[config.mk]
export PLATFORM = asap7
export DESIGN_NAME = gshare_predictor
export DESIGN_NICKNAME = d
export VERILOG_FILES = /design/src/rtl/branch_pred_pkg.sv /design/src/rtl/btb_array.sv /design/src/rtl/gshare_predictor.sv
export SDC_FILE = /design/constraint.sdc
export NUM_CORES = 1
export LEC_CHECK = 0
export ABC_AREA = 1
export BUFFER_PORTS_ARGS = -buffer_cell BUFx2_ASAP7_75t_R
export CORE_MARGIN = 1.2
export CORE_UTILIZATION = 45
export CORNER = TC
export CTS_CLUSTER_SIZE = 14
export DETAILED_ROUTE_END_ITERATION = 12
export PLACE_DENSITY = 0.67
export SETUP_SLACK_MARGIN = 10.0
export SLEW_MARGIN = 0
export SYNTH_ARGS = -nofsm -noshare
export SYNTH_HDL_FRONTEND = slang
export SYNTH_SLANG_ARGS = --single-unit
[constraint.sdc]
# times in ps, capacitances in fF
create_clock -name clock -period 890 [get_ports clock]
set_input_delay 44.5 -clock clock [delete_from_list [all_inputs] [get_ports clock]]
set_output_delay 44.5 -clock clock [all_outputs]
set_load 2 [all_outputs]
[src/rtl/branch_pred_pkg.sv]
// Shared types and helpers for the branch predictors.
// Latency: n/a (package only).
// Backpressure: n/a.
package branch_pred_pkg;

  typedef enum logic {
    INIT = 1'b0,
    RUN  = 1'b1
  } state_t;

  // Counters sweep to strongly-not-taken.
  localparam logic [3:0] CNT_RESET = 4'd0;

  // Saturating up/down step for a counter of 'width' bits (1..4).
  function automatic logic [3:0] sat_update(input logic [3:0] counter,
                                            input logic taken,
                                            input int unsigned width);
    logic [3:0] cmax;
    cmax = 4'((32'd1 << width) - 32'd1);
    if (taken) begin
      sat_update = (counter >= cmax) ? cmax : counter + 4'd1;
    end else begin
      sat_update = (counter == 4'd0) ? 4'd0 : counter - 4'd1;
    end
  endfunction

endpackage

[src/rtl/btb_array.sv]
// Branch target buffer: {valid, tag, target} per entry, swept clear, tag compare on read.
// Latency: read combinational; write visible the cycle after the write edge.
// Backpressure: none; one write per cycle, clear takes priority over write.
module btb_array
  import branch_pred_pkg::*;
#(
  parameter int INDEX_WIDTH = 6,
  parameter int OFFSET      = 2,
  parameter int TAG_WIDTH   = 8
) (
  input  logic                   clock,
  input  logic                   clear_en,
  input  logic [INDEX_WIDTH-1:0] clear_index,
  input  logic                   write_en,
  input  logic [31:0]            write_addr,
  input  logic [31:0]            write_target,
  input  logic [31:0]            read_addr,
  input  logic                   read_en,
  output logic                   hit,
  output logic [31:0]            target
);

  localparam int ENTRIES = 1 << INDEX_WIDTH;

  logic                 valid_mem  [ENTRIES];
  logic [TAG_WIDTH-1:0] tag_mem    [ENTRIES];
  logic [31:0]          target_mem [ENTRIES];

  logic [INDEX_WIDTH-1:0] w_index, r_index;
  logic [TAG_WIDTH-1:0]   w_tag, r_tag;
  logic                   unused_btb;

  assign w_index = write_addr[INDEX_WIDTH+OFFSET-1:OFFSET];
  assign w_tag   = write_addr[OFFSET+INDEX_WIDTH+TAG_WIDTH-1:OFFSET+INDEX_WIDTH];
  assign r_index = read_addr[INDEX_WIDTH+OFFSET-1:OFFSET];
  assign r_tag   = read_addr[OFFSET+INDEX_WIDTH+TAG_WIDTH-1:OFFSET+INDEX_WIDTH];
  assign unused_btb = ^{write_addr, read_addr};

  // Sweep clears one valid bit per cycle; otherwise install taken branches.
  always_ff @(posedge clock) begin
    if (clear_en) begin
      valid_mem[clear_index] <= 1'b0;
    end else if (write_en) begin
      valid_mem[w_index]  <= 1'b1;
      tag_mem[w_index]    <= w_tag;
      target_mem[w_index] <= write_target;
    end
  end

  // Hit only when initialised, valid and tag matches; target zero on miss.
  always_comb begin
    hit    = read_en && valid_mem[r_index] && (tag_mem[r_index] == r_tag);
    target = hit ? target_mem[r_index] : 32'd0;
  end

endmodule

[src/rtl/gshare_predictor.sv]
// Gshare direction predictor (PHT indexed by PC xor GHR) with optional BTB (GSHARE_PREDICTOR_BTB_EN).
// Latency: prediction combinational; updates and GHR shift visible the next cycle; ready after 2^INDEX_WIDTH sweep cycles.
// Backpressure: none; updates are dropped while ready is low.
module gshare_predictor
  import branch_pred_pkg::*;
#(
  parameter int INDEX_WIDTH   = 6,
  parameter int OFFSET        = 2,
  parameter int COUNTER_WIDTH = 2,
  parameter int HISTORY_WIDTH = 6,
  parameter int TAG_WIDTH     = 8
) (
  input  logic        clock,
  input  logic        reset,
  input  logic [31:0] addressToPredict,
  output logic        prediction,
  output logic [(HISTORY_WIDTH > 0 ? HISTORY_WIDTH : 1)-1:0] predictHistory,
  output logic        ready,
  input  logic        updateEnable,
  input  logic [31:0] addressToWrite,
  input  logic [(HISTORY_WIDTH > 0 ? HISTORY_WIDTH : 1)-1:0] updateHistory,
  input  logic        branchoutcome,
  input  logic [31:0] branchTarget,
  output logic [31:0] predictedTarget,
  output logic        targetHit
);

  localparam int HW      = (HISTORY_WIDTH > 0) ? HISTORY_WIDTH : 1;
  localparam int ENTRIES = 1 << INDEX_WIDTH;
  localparam logic [INDEX_WIDTH-1:0] LAST_INDEX = INDEX_WIDTH'(ENTRIES - 1);

  state_t                   state, state_next;
  logic [INDEX_WIDTH-1:0]   sweep_index, sweep_next;
  logic [COUNTER_WIDTH-1:0] pht [ENTRIES];
  logic [HW-1:0]            ghr;
  logic [INDEX_WIDTH-1:0]   pred_hist_ext, upd_hist_ext, pred_index, upd_index;
  logic [COUNTER_WIDTH-1:0] pred_counter, upd_counter;
  logic [3:0]               upd_wide;
  logic                     accept;
  logic                     unused_top;

  assign ready          = (state == RUN);
  assign accept         = updateEnable && ready;
  assign predictHistory = ghr;
  assign unused_top     = ^{addressToPredict, addressToWrite, branchTarget, updateHistory};

  generate
    if (HISTORY_WIDTH > 0) begin : g_hist
      assign pred_hist_ext = INDEX_WIDTH'(ghr);
      assign upd_hist_ext  = INDEX_WIDTH'(updateHistory);
      // Non-speculative history: shift in each accepted resolved outcome.
      always_ff @(posedge clock) begin
        if (reset) begin
          ghr <= '0;
        end else if (accept) begin
          ghr <= HW'({ghr, branchoutcome});
        end
      end
    end else begin : g_no_hist
      assign pred_hist_ext = '0;
      assign upd_hist_ext  = '0;
      assign ghr           = '0;
    end
  endgenerate

  assign pred_index   = addressToPredict[INDEX_WIDTH+OFFSET-1:OFFSET] ^ pred_hist_ext;
  assign upd_index    = addressToWrite[INDEX_WIDTH+OFFSET-1:OFFSET] ^ upd_hist_ext;
  assign pred_counter = pht[pred_index];
  assign prediction   = ready & pred_counter[COUNTER_WIDTH-1];

  // Next counter value for the resolved branch.
  always_comb begin
    upd_wide    = sat_update(4'(pht[upd_index]), branchoutcome, COUNTER_WIDTH);
    upd_counter = upd_wide[COUNTER_WIDTH-1:0];
  end

  // PHT write port: sweep clear during INIT, resolved-branch update in RUN.
  always_ff @(posedge clock) begin
    if (state == INIT) begin
      pht[sweep_index] <= COUNTER_WIDTH'(CNT_RESET);
    end else if (accept) begin
      pht[upd_index] <= upd_counter;
    end
  end

  // FSM state and sweep pointer registers.
  always_ff @(posedge clock) begin
    if (reset) begin
      state       <= INIT;
      sweep_index <= '0;
    end else begin
      state       <= state_next;
      sweep_index <= sweep_next;
    end
  end

  // Sweep every entry once, then run until the next reset.
  always_comb begin
    state_next = state;
    sweep_next = sweep_index;
    if (state == INIT) begin
      sweep_next = sweep_index + 1'b1;
      if (sweep_index == LAST_INDEX) begin
        state_next = RUN;
      end
    end
  end

`ifdef GSHARE_PREDICTOR_BTB_EN
  btb_array #(
    .INDEX_WIDTH (INDEX_WIDTH),
    .OFFSET      (OFFSET),
    .TAG_WIDTH   (TAG_WIDTH)
  ) u_btb (
    .clock        (clock),
    .clear_en     (state == INIT),
    .clear_index  (sweep_index),
    .write_en     (accept && branchoutcome),
    .write_addr   (addressToWrite),
    .write_target (branchTarget),
    .read_addr    (addressToPredict),
    .read_en      (ready),
    .hit          (targetHit),
    .target       (predictedTarget)
  );
`else
  assign targetHit       = 1'b0;
  assign predictedTarget = 32'd0;
`endif

endmodule

==> summary.md, run 1 <==
The run finished with clean final reports. The global-route usage over all layers came out at 0.0910. The run gives 0 as the DRC violation count after routing. Power spread over the standard cell area amounts to 3600 mW/mm^2. The vertical die dimension is 19.8 um, and the peak clock frequency supported by timing is 1.55 GHz. The logs give 147 for the number of I/O pins and 103 for the count of routing violations after the opening detailed-route iteration.

Share of total power in sequential cells: 0.409. CTS placed an instance of BUFx4 at the clock tree root. The slew at the pin closest to its max-slew limit works out to 248 ps.

The worst-case IR drop observed on VDD is 0.00131 V. Entering global routing, the biggest net connects 71 pins. At the later pin of the worst-skew pair, clock insertion delay measures 87 ps. The library cell used most frequently in the layout, excluding fill and tap cells, is AOI21x1. The run gives 1890 um as the half-perimeter wire length after placement. In this run the number of H-tree levels came out at 4.

The mapped netlist covers 136 um^2. Share of post-route cells with drive strength above 1: 0.149. After synthesis, the netlist uses 26 different library cells. Library cell contributing the largest single delay on the critical path: INVx1. For the final net count, the log shows 1311.

The core area is 294 um^2. Placer's final routability congestion estimate: 0.557. The clock passes through at most 2 buffers. From left edge to right edge, the die measures 19.8 um. The share of Yosys cell area claimed by the top area cell type came out at 0.303. The standard-cell row count is 63.

After routing the design area is 143 um^2. The remaining number of nets flagged by the antenna check after routing was 0; the normalized max-slew margin was 0.224. The routed design could run at a clock period as short as 646 ps. Summed over all nets, the switching power comes to 0.161 mW.

The switching part of the total power came out at 0.314. For this run, the slowest stage of the critical path takes 128 ps. The global-route congestion overflow total came out at 0. The run gives 8423 as the number of global-route vias before repair. Buffers placed on the I/O ports in this run total 29.

The tools report the total internal power as 0.352 mW. The register bit count reported by yosys is 141. After detailed routing, the total wire length is 2870 um. The logs give 0 for the max-cap violation count and 137 um^2 for the instance area after placement.

Summed over all instances, the cell type with the most area after synthesis is DFFHQNx1. By area the synthesized netlist is led by DFFHQNx1 (30%), AOI21x1 (19%), NOR2x1 (11%). The repair_antennas step left the layout with diodes totalling 0.

Dividing the detail-routed via count by the number of cells gives 6.97. Largest delay contributor family on the critical path: buffers and inverters. Each instance of the synthesized netlist takes up on average 0.113 um^2. The tools report the count of warnings emitted by yosys as 1.

The critical path class was reg -> out. TritonCTS created 17 clock buffers. The first global-routing pass estimated 4440 um of wire. For the worst setup path, the data arrival time is 602 ps. Once placement completed, the tool counted placed cells totaling 1309. By instance count, the cell type seen most on the critical path is AOI21x1.

STA puts the critical path data required time at 846 ps. The number of buffer and inverter instances along the worst setup path was 3. In this run the worst hold path is classified as in -> reg.

In the synthesized netlist, the number of instances is 1197. For the max-slew violation count, the log shows 0. The period utilization came out at 0.726. Along the worst path, the maximum fanout reaches 26. Setup repair after global routing left no endpoint under its margin. The overall via count from detail_route came out at 9364. For this design the static power due to leakage is 120 nW. Setup violations remaining at the end of the flow were counted as 0.

The filler-free cell count of the finished design is 1344, and the fraction of power consumed by the clock network is 0.372. The first detailed-routing pass took 4 iterations. The effective utilization at floorplan is 0.462, and the area overhead of the layout relative to synthesis is 4.92%.

The top cell types in the final layout, fill and taps aside, are AOI21x1 (223), INVx1 (187), NOR2x1 (175). The logs give 1634 for the fill cell total of the finished layout and 244 ps for the final worst slack. The share of total power in combinational logic came out at 0.219. The element type at the critical path start was a register. Total negative slack for setup checks: 0 ps. The final number of hold-violating endpoints came out at 0.

Walking the worst path, the cells encountered are XNOR2x2 -> INVx1 -> BUFx3 -> OA21x2 -> AO32x1 -> AOI21x1 -> NAND2x1 -> AOI21x1 -> OAI21x1 -> AOI21x1 -> BUFx2. The die covers 391 um^2. The clock net in this run drives a total of 141 sinks. The CTS clock-pin slew for the worst setup and hold paths was 17 ps. At the placement stage, the worst setup path has a slack of 281 ps. The post-cts resize count was 0. After detailed routing, the average wire length per cell comes to 2.14 um. The tools report the kind of end point of the critical path as an output pin. TritonCTS built the clock tree. Across the routed clock network, the largest skew measured is 7.22 ps. For the proportion of synthesized chip area in sequential cells, the log shows 0.303.
worst min-delay path, cell delays in order:
cell      delay (ps)
BUFx2             14
BUFx2             17
BUFx2             19
AOI221x1          11
through the flow:
| stage | hold WS (ps) | util | total power, mW |
|---|---|---|---|
| final | 5.54 | 0.485 | 0.513 |
| after global routing | 4.41 | 0.485 | 0.526 |
| after CTS | 3.87 | 0.485 | 0.514 |
| after detailed placement | 64.9 | 0.465 | 0.328 |
| after global placement | 64.7 | 0.465 | 0.327 |
| after floorplan | 42.6 | - | 0.317 |
cell usage after synthesis:
master / instances
OR3x1: 1
AND2x2: 66
OA211x2: 1
XOR2x2: 7
AO32x1: 5
INVx2: 1
NOR2x1: 175
OAI21x1: 55
AOI221x1: 1
BUFx2: 61
NAND2x1: 114
AND3x1: 24
AO22x1: 1
AO21x1: 67
AO221x1: 1
NOR3x1: 1
BUFx3: 6
XNOR2x2: 7
AOI21x1: 223
BUFx6f: 14
OA21x2: 27
TIELOx1: 1
NAND2x2: 2
DFFHQNx1: 141
INVx1: 187
NAND3x1: 8
routing by layer:
layer,track usage,vias to the layer above,wire length [um]
M1,-,3746,-
M2,0.219,5172,1220
M3,0.188,396,1420
M4,0.0165,50,187
M5,0.0166,0,49
M6,0,0,0
M7,0,-,0
cell type report:
| class | instances | area (um^2) | area share |
|---|---|---|---|
| clock buffer | 23 | 4.46 | 0.0313 |
| clock inverter | 9 | 1.06 | 0.00747 |
| inverter | 188 | 8.24 | 0.0578 |
| multi-input combinational | 786 | 79.4 | 0.557 |
| sequential | 141 | 41.1 | 0.288 |
| tap | 126 | 3.67 | 0.0258 |
| tie | 33 | 1.44 | 0.0101 |
| timing repair buffer | 38 | 3.09 | 0.0217 |
power by group through the flow:
stage | Combinational (mW) | Clock, mW | Sequential (mW)
2_1_floorplan | 0.101 | 0 | 0.216
3_3_place_gp | 0.111 | 0 | 0.216
3_5_place_dp | 0.111 | 0 | 0.216
4_1_cts | 0.112 | 0.192 | 0.210
5_1_grt | 0.118 | 0.198 | 0.210
6_report | 0.112 | 0.191 | 0.210
state kept, by name, indices dropped and copies added (netlist names):
signal	cells
pht	128
predictHistory	6
sweep_index	6
ready	1
cell families after synthesis:
| group | Yosys count | share of synthesized area |
|---|---|---|
| other | 1 | 0.000322 |
| XOR/XNOR | 14 | 0.0165 |
| AND/OR/NAND/NOR | 391 | 0.257 |
| AO/OA/AOI/OAI | 381 | 0.311 |
| flip-flops | 141 | 0.303 |
| buffers and inverters | 269 | 0.112 |
what timing repair did:
item | 4_1_cts | 5_1_grt
hold endpoints to repair | 3 | 0
setup buffers | 0 | 0
hold buffers | 3 | 0
path summary, 6_finish.rpt:
path / endpoint / slack, ps / depth (start not counted) / start
worst max-delay path: prediction / 244 / 11 / predictHistory[0]$_SDFFE_PP0P_
worst min-delay path: sweep_index[5]$_SDFFE_PP0N_ / 6 / 4 / reset
worst max register to register: pht[54][0]$_DFFE_PP_ / 431 / 6 / ready$_SDFF_PP0_
worst min register to register: pht[21][0]$_DFFE_PP_ / 65 / 3 / pht[21][0]$_DFFE_PP_
(Power assumes the default switching activity.)
==> inputs of run 2 (changes only) <==
--- a/config.mk
+++ b/config.mk
@@ -12,7 +12,7 @@
 export CORNER = TC
 export CTS_CLUSTER_SIZE = 14
 export DETAILED_ROUTE_END_ITERATION = 12
-export PLACE_DENSITY = 0.67
+export PLACE_DENSITY = 0.69
 export SETUP_SLACK_MARGIN = 10.0
 export SLEW_MARGIN = 0
 export SYNTH_ARGS = -nofsm -noshare
==> constraint.sdc (replaced) <==
# times in ps, capacitances in fF
create_clock -name clock -period 570 [get_ports clock]
set_input_delay 28.5 -clock clock [delete_from_list [all_inputs] [get_ports clock]]
set_output_delay 28.5 -clock clock [all_outputs]
set_load 2 [all_outputs]
==> run 2 against run 1 <==
Effect of this change:
- clock skew rose by 0.55 ps
- largest cell class unchanged
- die area did not move
- critical path depth fell by 1
- highest routed layer unchanged
- routed wire length rose by 0.87%
==> summary.md, run 2 (synthesized netlist as in run 1, its figures left out) <==
The share of total power in sequential cells is 0.395 (was 0.409), and the vertical die dimension is 19.8 um (unchanged). Total internal power: 0.577 mW (was 0.352 mW). The element type at the critical path start is a register (unchanged).

The chip width was 19.8 um (unchanged). The final setup skew is 7.77 ps (was 7.22 ps), and the wire length after detailed routing is 2900 um (was 2870 um). The count of routing violations after the opening detailed-route iteration is 181 (was 103), and the maximum count of clock buffers along a single path is 2 (unchanged). The detailed-router iteration count before antenna repair was 4 (unchanged). The buffer type at the clock tree root was BUFx4 (unchanged). The number of flip-flops under the largest register name works out to 128 (unchanged). The classification of the worst-slack hold path was in -> reg (unchanged). For the final worst slack, the log shows 104 ps (was 244 ps).

The number of clock buffers inserted by TritonCTS came out at 17 (unchanged). The effective utilization at floorplan is 0.462 (unchanged), and the placement-stage worst setup slack is 101 ps (was 281 ps). The area overhead of the layout relative to synthesis is 6.24% (was 4.92%), and the overall via count from detail_route is 9547 (was 9364). Top library cells by usage in the layout, fill and taps aside: AOI21x1 (223), INVx1 (187), NOR2x1 (175) (unchanged). The switching part of the total power was 0.304 (was 0.314).

The tools report the share of total power in combinational logic as 0.214 (was 0.219). The pin count of the biggest net entering global routing was 67 (was 71); the count of endpoints failing setup in the final report was 0 (unchanged). Setup repair after global routing left no endpoint under its margin. The core area is 294 um^2 (unchanged), and the number of buffers added to fix hold violations after cts is 5 (was 3).

The fraction of power consumed by the clock network was 0.391 (was 0.372). The logs give 4460 um (was 4440 um) for the global-route wire length before repair and 0 ps (unchanged) for the total negative slack for setup checks. The post-layout minimum cycle time was 466 ps; the CTS clock-pin slew for the worst setup and hold paths was 18 ps (was 17 ps).

For the DRC violation count after routing, the log shows 0 (unchanged). The standard-cell row count is 63 (unchanged), and the max-cap violation count is 0 (unchanged). The period utilization works out to 0.817. The critical path class is reg -> out (unchanged). The final number of hold-violating endpoints is 0 (unchanged), and the number of antenna diodes is 0 (unchanged).

The post-cts resize count was 0 (unchanged). The leading cell type in the layout, fill and taps excluded was AOI21x1 (unchanged). The share of post-route cells with drive strength above 1 is 0.159 (was 0.149).

The register name with the most flops is pht (unchanged). The filler-free cell count of the finished design came out at 1359 (was 1344). For the max-slew violation count, the log shows 0 (unchanged). The logs give 123 nW (was 120 nW) for the cell leakage power and 0.470 (was 0.224) for the normalized max-slew margin. The global-route usage over all layers is 0.0917 (was 0.0910), and the cell total after placement is 1321 (was 1309). For the number of global-route vias before repair, the log shows 8591 (was 8423). The power density normalized to cell area is 5750 mW/mm^2 (was 3600 mW/mm^2), and the fraction of the core area covered by cells at the end of the flow is 0.491 (was 0.485). The peak clock frequency supported by timing was 2.15 GHz. Kind of end point of the critical path: an output pin (unchanged). The run gives 4 (unchanged) as the number of H-tree levels. The average wire per standard cell came out at 2.13 um (was 2.14 um).

The worst supply voltage drop on vdd is 0.00186 V (was 0.00131 V). The logs give 0 (unchanged) for the global-route congestion overflow total and 1950 um (was 1890 um) for the half-perimeter wire length after placement. The number of sinks driven by the clock tree was 141 (unchanged). The data arrival at the endpoint of the critical path is 437 ps (was 602 ps), and the number of I/O pins is 147 (unchanged). The routed via count divided by cell count came out at 7.03 (was 6.97). The placer's final routability congestion estimate was 0.556 (was 0.557). The run gives 542 ps (was 846 ps) as the endpoint required time on the critical path. The run finished with clean final reports. The number of setup buffers added after CTS was 0 (unchanged); the clock latency on the worst-skew pair was 88 ps (was 87 ps). Final net count: 1326 (was 1311).

The slew at the pin closest to its max-slew limit is 170 ps (was 248 ps). The area of the die is 391 um^2 (unchanged). Largest fanout of any net on the critical path: 16 (was 26). The tools report the net switching power as 0.252 mW (was 0.161 mW). TritonCTS built the clock tree. The number of buffer cells added on primary ports is 29 (unchanged). The remaining number of nets flagged by the antenna check after routing was 0 (unchanged). Setup slack of the most critical reg-to-reg path: 160 ps (was 431 ps).
-- run 2: worst max-delay path, stage by stage (launching register included) --
cell,delay [ps]
DFFHQNx1,58
XNOR2x2,41
INVx1,65
AO21x1,35
AO21x1,17
AO21x1,19
AND3x1,27
OA21x2,24
OAI21x1,11
AOI21x1,16
BUFx2,26
-- run 2: per-stage QoR --
stage          cell area (um^2)  hold slack, ps  power [mW]
4_1_cts                     144          0.0624       0.831
2_1_floorplan               137            26.6       0.495
3_5_place_dp                138            51.2       0.514
6_report                    144            17.6       0.829
3_3_place_gp                138            50.5       0.512
5_1_grt                     144            14.1       0.850
-- run 2: layer usage --
layer	wire (um)	track usage	vias to the layer above
M7	0	0	-
M6	0	0	0
M5	51	0.0153	0
M4	272	0.0248	56
M3	1410	0.187	486
M2	1170	0.218	5229
M1	-	-	3776
-- run 2: cell type report --
type | count | area, um^2
Timing Repair Buffer | 53 | 4.53
Clock buffer | 23 | 5.07
Fill cell | 1601 | 150
Clock inverter | 9 | 0.802
Multi-Input combinational cell | 786 | 79.4
Sequential cell | 141 | 41.1
Tap cell | 126 | 3.67
Tie cell | 33 | 1.44
Inverter | 188 | 8.24
-- run 2: worst paths after layout --
| path | startpoint | to | cells after the start |
|---|---|---|---|
| setup / recovery | predictHistory[1]$_SDFFE_PP0P_ | prediction | 10 |
| hold / removal | reset | sweep_index[0]$_SDFFE_PP0N_ | 6 |
| setup reg to reg | ready$_SDFF_PP0_ | pht[59][1]$_DFFE_PP_ | 6 |
| hold reg to reg | pht[33][0]$_DFFE_PP_ | pht[33][0]$_DFFE_PP_ | 3 |
-- run 2: power by group through the flow --
stage,clock [mW],combinational (mW),sequential [mW]
CTS,0.326,0.177,0.328
finish,0.324,0.177,0.328
detailed placement,0,0.176,0.338
global placement,0,0.175,0.338
floorplan,0,0.158,0.337
global route,0.335,0.187,0.328
==> inputs of run 3 (changes only) <==
--- a/config.mk
+++ b/config.mk
@@ -5,7 +5,7 @@
 export SDC_FILE = /design/constraint.sdc
 export NUM_CORES = 1
 export LEC_CHECK = 0
-export ABC_AREA = 1
+export ABC_AREA = 0
 export BUFFER_PORTS_ARGS = -buffer_cell BUFx2_ASAP7_75t_R
 export CORE_MARGIN = 1.2
 export CORE_UTILIZATION = 45
==> constraint.sdc (replaced) <==
# times in ps, capacitances in fF
create_clock -name clock -period 370 [get_ports clock]
set_input_delay 18.5 -clock clock [delete_from_list [all_inputs] [get_ports clock]]
set_output_delay 18.5 -clock clock [all_outputs]
set_load 2 [all_outputs]
==> run 3 against run 2 <==
Effect of this change:
- the run now ends with setup timing unresolved
- first-iteration DRC count is 39% higher
- utilization is 0.68 points higher
- via count is 14% higher
- non-clock buffer count is 49 higher
- power is 65% higher
- cell area is 4.3% higher
- critical path depth stayed put
- sequential cell count stayed put
- count of clock-buffer cells in the layout is 4 higher
- final cell count is 1.1% lower
- largest cell class unchanged
==> summary.md, run 3 <==
The flow ran to the end, but the final reports show violations. The checks that failed: setup timing. The fill cell total of the finished layout was 1512 (was 1601); the average wire per standard cell was 2.55 um (was 2.13 um). TritonCTS built the clock tree. The count of routing violations after the opening detailed-route iteration was 251 (was 181); the number of H-tree levels was 4 (unchanged). The kind of end point of the critical path is an output pin (unchanged). The switching part of the total power is 0.289 (was 0.304). Top library cells by usage in the layout, fill and taps aside: NAND2x1 (205), DFFHQNx1 (141), OA21x2 (137) (was AOI21x1 (223), INVx1 (187), NOR2x1 (175)).

The share of total power in sequential cells was 0.364 (was 0.395). The global-route congestion overflow total is 0 (unchanged). The standard-cell row count came out at 64 (was 63). The effective utilization at floorplan is 0.458 (was 0.462), and the overall via count from detail_route is 10900 (was 9547). The share of post-route cells with drive strength above 1 is 0.406 (was 0.159), and the routed via count divided by cell count is 8.12 (was 7.03). The area overhead of the layout relative to synthesis works out to 8.68% (was 6.24%). Final worst slack: -75.9 ps (was 104 ps). The data arrival at the endpoint of the critical path was 427 ps (was 437 ps); the net switching power was 0.395 mW (was 0.252 mW). The count of endpoints failing setup in the final report is 1 (was 0), and the pin count of the biggest net entering global routing is 77 (was 67). Cell type with the largest total area after synthesis: DFFHQNx1 (unchanged). The logs give 1660 um (was 1410 um) for the amount of wire on M3 after detailed routing and 1310 (was 1326) for the final net count.

The core area is 302 um^2 (was 294 um^2). The element type at the critical path start was a register (unchanged). Synth cell count leaders: NAND2x1 (207), DFFHQNx1 (141), OA21x2 (137), BUFx2 (111), INVx1 (99) (was AOI21x1 (223), INVx1 (187), NOR2x1 (175), DFFHQNx1 (141), NAND2x1 (114)). The number of clock buffers inserted by TritonCTS was 17 (unchanged). The area of all placed cells without fillers was 150 um^2 (was 144 um^2); the normalized max-slew margin was 0.128 (was 0.470).

The M4 wire length is 351 um (was 272 um), and the worst slack on hold paths is 6.22 ps (was 17.6 ps). The share of Yosys cell area claimed by the top area cell type is 0.297 (was 0.303). Flip-flop cell with the highest count after synthesis: DFFHQNx1 (unchanged). The flip-flop and latch area is 41.1 um^2 (unchanged), and the number of buffer cells added on primary ports is 29 (unchanged).

The remaining number of nets flagged by the antenna check after routing was 0 (unchanged); the peak clock frequency supported by timing was 2.24 GHz. The logs give 143 um^2 (was 138 um^2) for the instance area after placement and 0 (unchanged) for the final number of hold-violating endpoints. Setup repair after global routing could not meet its margin everywhere. The global-route wire length before repair is 5120 um (was 4460 um), and the wire length after detailed routing is 3420 um (was 2900 um). For the proportion of synthesized chip area in sequential cells, the log shows 0.297 (was 0.303). The buffer type at the clock tree root was BUFx4 (unchanged). The total internal power was 0.972 mW (was 0.577 mW). The classification of the worst-slack hold path is in -> reg (unchanged).

The tools report the number of I/O pins as 147 (unchanged). The register name with the most flops is pht (unchanged). For the clock latency on the worst-skew pair, the log shows 88 ps (about the same). The final setup skew is 6.22 ps (was 7.77 ps), and the share of total power in combinational logic is 0.246 (was 0.214). The fraction of the core area covered by cells at the end of the flow was 0.498 (was 0.491); the detailed-router iteration count before antenna repair was 4 (unchanged). The global-route usage over all layers is 0.104 (was 0.0917), and the max-slew violation count is 0 (unchanged).

The max-cap violation count was 0 (unchanged). The dominant cell by count in the synthesized netlist is NAND2x1 (was AOI21x1). The chip width is 19.9 um (was 19.8 um), and the area used by multi-input combinational logic is 82.9 um^2 (was 79.4 um^2). The number of flip-flops under the largest register name is 128 (unchanged). The synthesized area divided by synthesized cell count is 0.117 um^2 (was 0.113 um^2). The tools report the endpoint required time on the critical path as 352 ps (was 542 ps). The critical path class was reg -> out (unchanged). The count of warnings emitted by yosys is 1 (unchanged), and the largest fanout of any net on the critical path is 28 (was 16). For the number of global-route vias before repair, the log shows 9434 (was 8591). For the number of sinks driven by the clock tree, the log shows 141 (unchanged). The leading cell type in the layout, fill and taps excluded is NAND2x1 (was AOI21x1). The netlist area before placement is 138 um^2 (was 136 um^2). The placer's final routability congestion estimate was 0.585 (was 0.556). Largest cells by area after synthesis: DFFHQNx1 (30%), NAND2x1 (13%), OA21x2 (10%) (was DFFHQNx1 (30%), AOI21x1 (19%), NOR2x1 (11%)). The maximum count of clock buffers along a single path is 2 (unchanged), and the number of distinct standard cells referenced by the synthesized netlist is 33 (was 26). The power density normalized to cell area is 9090 mW/mm^2 (was 5750 mW/mm^2). The post-synthesis cell count was 1181 (was 1197); the post-layout minimum cycle time was 446 ps. The CTS clock-pin slew for the worst setup and hold paths is 17 ps (was 18 ps), and the fraction of registers with async set/reset is 0 (unchanged). The period utilization is 1.21, and the cell leakage power is 151 nW (was 123 nW). The register bit count reported by yosys was 141 (unchanged). The DRC violation count after routing was 0 (unchanged). The half-perimeter wire length after placement was 2360 um (was 1950 um); the number of antenna diodes was 0 (unchanged). The run gives 0.389 (was 0.391) as the fraction of power consumed by the clock network.

The tools report the total power as 1.37 mW (was 0.829 mW). The vertical die dimension was 19.9 um (was 19.8 um); the worst supply voltage drop on vdd was 0.00363 V (was 0.00186 V). For the area of the die, the log shows 398 um^2 (was 391 um^2).

Slew at the pin closest to its max-slew limit: 279 ps (was 170 ps). For the routed length on M2, the log shows 1330 um (was 1170 um). The uppermost metal layer occupied by signal nets is M5 (unchanged).
==> run 3: cell count changes after synthesis, sizes merged, moves of 41 or more <==
| cell | previous run | this run |
|---|---|---|
| OA21 | 27 | 137 |
| OA211 | 1 | 94 |
| AND2 | 66 | 25 |
| NOR2 | 175 | 11 |
| AND3 | 24 | 82 |
| OAI21 | 55 | 1 |
| BUF | 81 | 130 |
| INV | 188 | 99 |
| NAND2 | 116 | 207 |
| AO22 | 1 | 64 |
| AOI21 | 223 | 9 |
==> run 3: path summary, 6_finish.rpt <==
check                                 start                   end  slack, ps  cells after the start
max          predictHistory[1]$_SDFFE_PP0P_            prediction        -76                     10
min                                   reset      ready$_SDFF_PP0_          6                      6
max reg2reg                ready$_SDFF_PP0_  pht[12][1]$_DFFE_PP_          6                      6
min reg2reg            pht[57][1]$_DFFE_PP_  pht[57][1]$_DFFE_PP_         70                      2
==> run 3: layer usage <==
metal  track usage  vias to the layer above
M1               -                     4098
M2           0.247                     6003
M3           0.208                      730
M4          0.0276                       77
M5          0.0219                        0
M6               0                        0
M7               0                        -
==> run 3: kinds of logic (layout without fill, tap and decap cells) <==
logic type | count (synthesis) | count (layout) | share of synthesized area
fa+ha+maj | 1 | 1 | 0.000948
other cells | 1 | 33 | 0.000316
buf+inv | 229 | 232 | 0.105
flops | 141 | 141 | 0.297
xor+xnor | 25 | 25 | 0.0290
simple gates | 367 | 367 | 0.234
compound gates | 417 | 417 | 0.334
==> run 3: cell type report <==
type                    instances  share of cell area
tie cells                      33             0.00959
clock buffers                  27              0.0391
inverters                      99              0.0289
flip-flops and latches        141               0.273
well taps                     128              0.0248
multi-input cells             810               0.551
clock inverters                 4             0.00213
repair buffers                102              0.0714
==> run 3: metrics by stage <==
step / std cells / setup TNS, ps / setup slack, ps
2_1_floorplan: 1213 / 0 / 9.55
3_3_place_gp: 1304 / -3485 / -30.5
3_5_place_dp: 1304 / -3786 / -32.6
4_1_cts: 1343 / -69.3 / -69.3
5_1_grt: 1344 / -83.7 / -83.7
6_report: 1344 / -75.9 / -75.9
==> run 3: critical path: stages (launching register included) <==
cell and delay (ps):
DFFHQNx1 55, XNOR2x2 45, BUFx12f 28, NAND2x1 12, OA211x2 38, OR3x1 33, AND3x1 21, OR3x1 30
AND3x1 18, OA21x2 24, BUFx2 22
==> run 3: power by group through the flow <==
stage | registers [mW] | clock network (mW) | logic [mW]
after floorplan | 0.511 | 0 | 0.279
after global placement | 0.514 | 0 | 0.325
after detailed placement | 0.513 | 0 | 0.326
after CTS | 0.499 | 0.532 | 0.328
after global routing | 0.499 | 0.545 | 0.349
final | 0.498 | 0.533 | 0.337
==> run 3: repair_timing <==
| action | in CTS | in global routing |
|---|---|---|
| gates cloned | 0 | 0 |
| endpoints found under the setup margin | 1 | 41 |
| hold buffers | 8 | 0 |
| hold endpoints to repair | 13 | 0 |
| gates resized for setup | 6 | 6 |
| setup buffers | 0 | 1 |
| pin swaps | 1 | 3 |
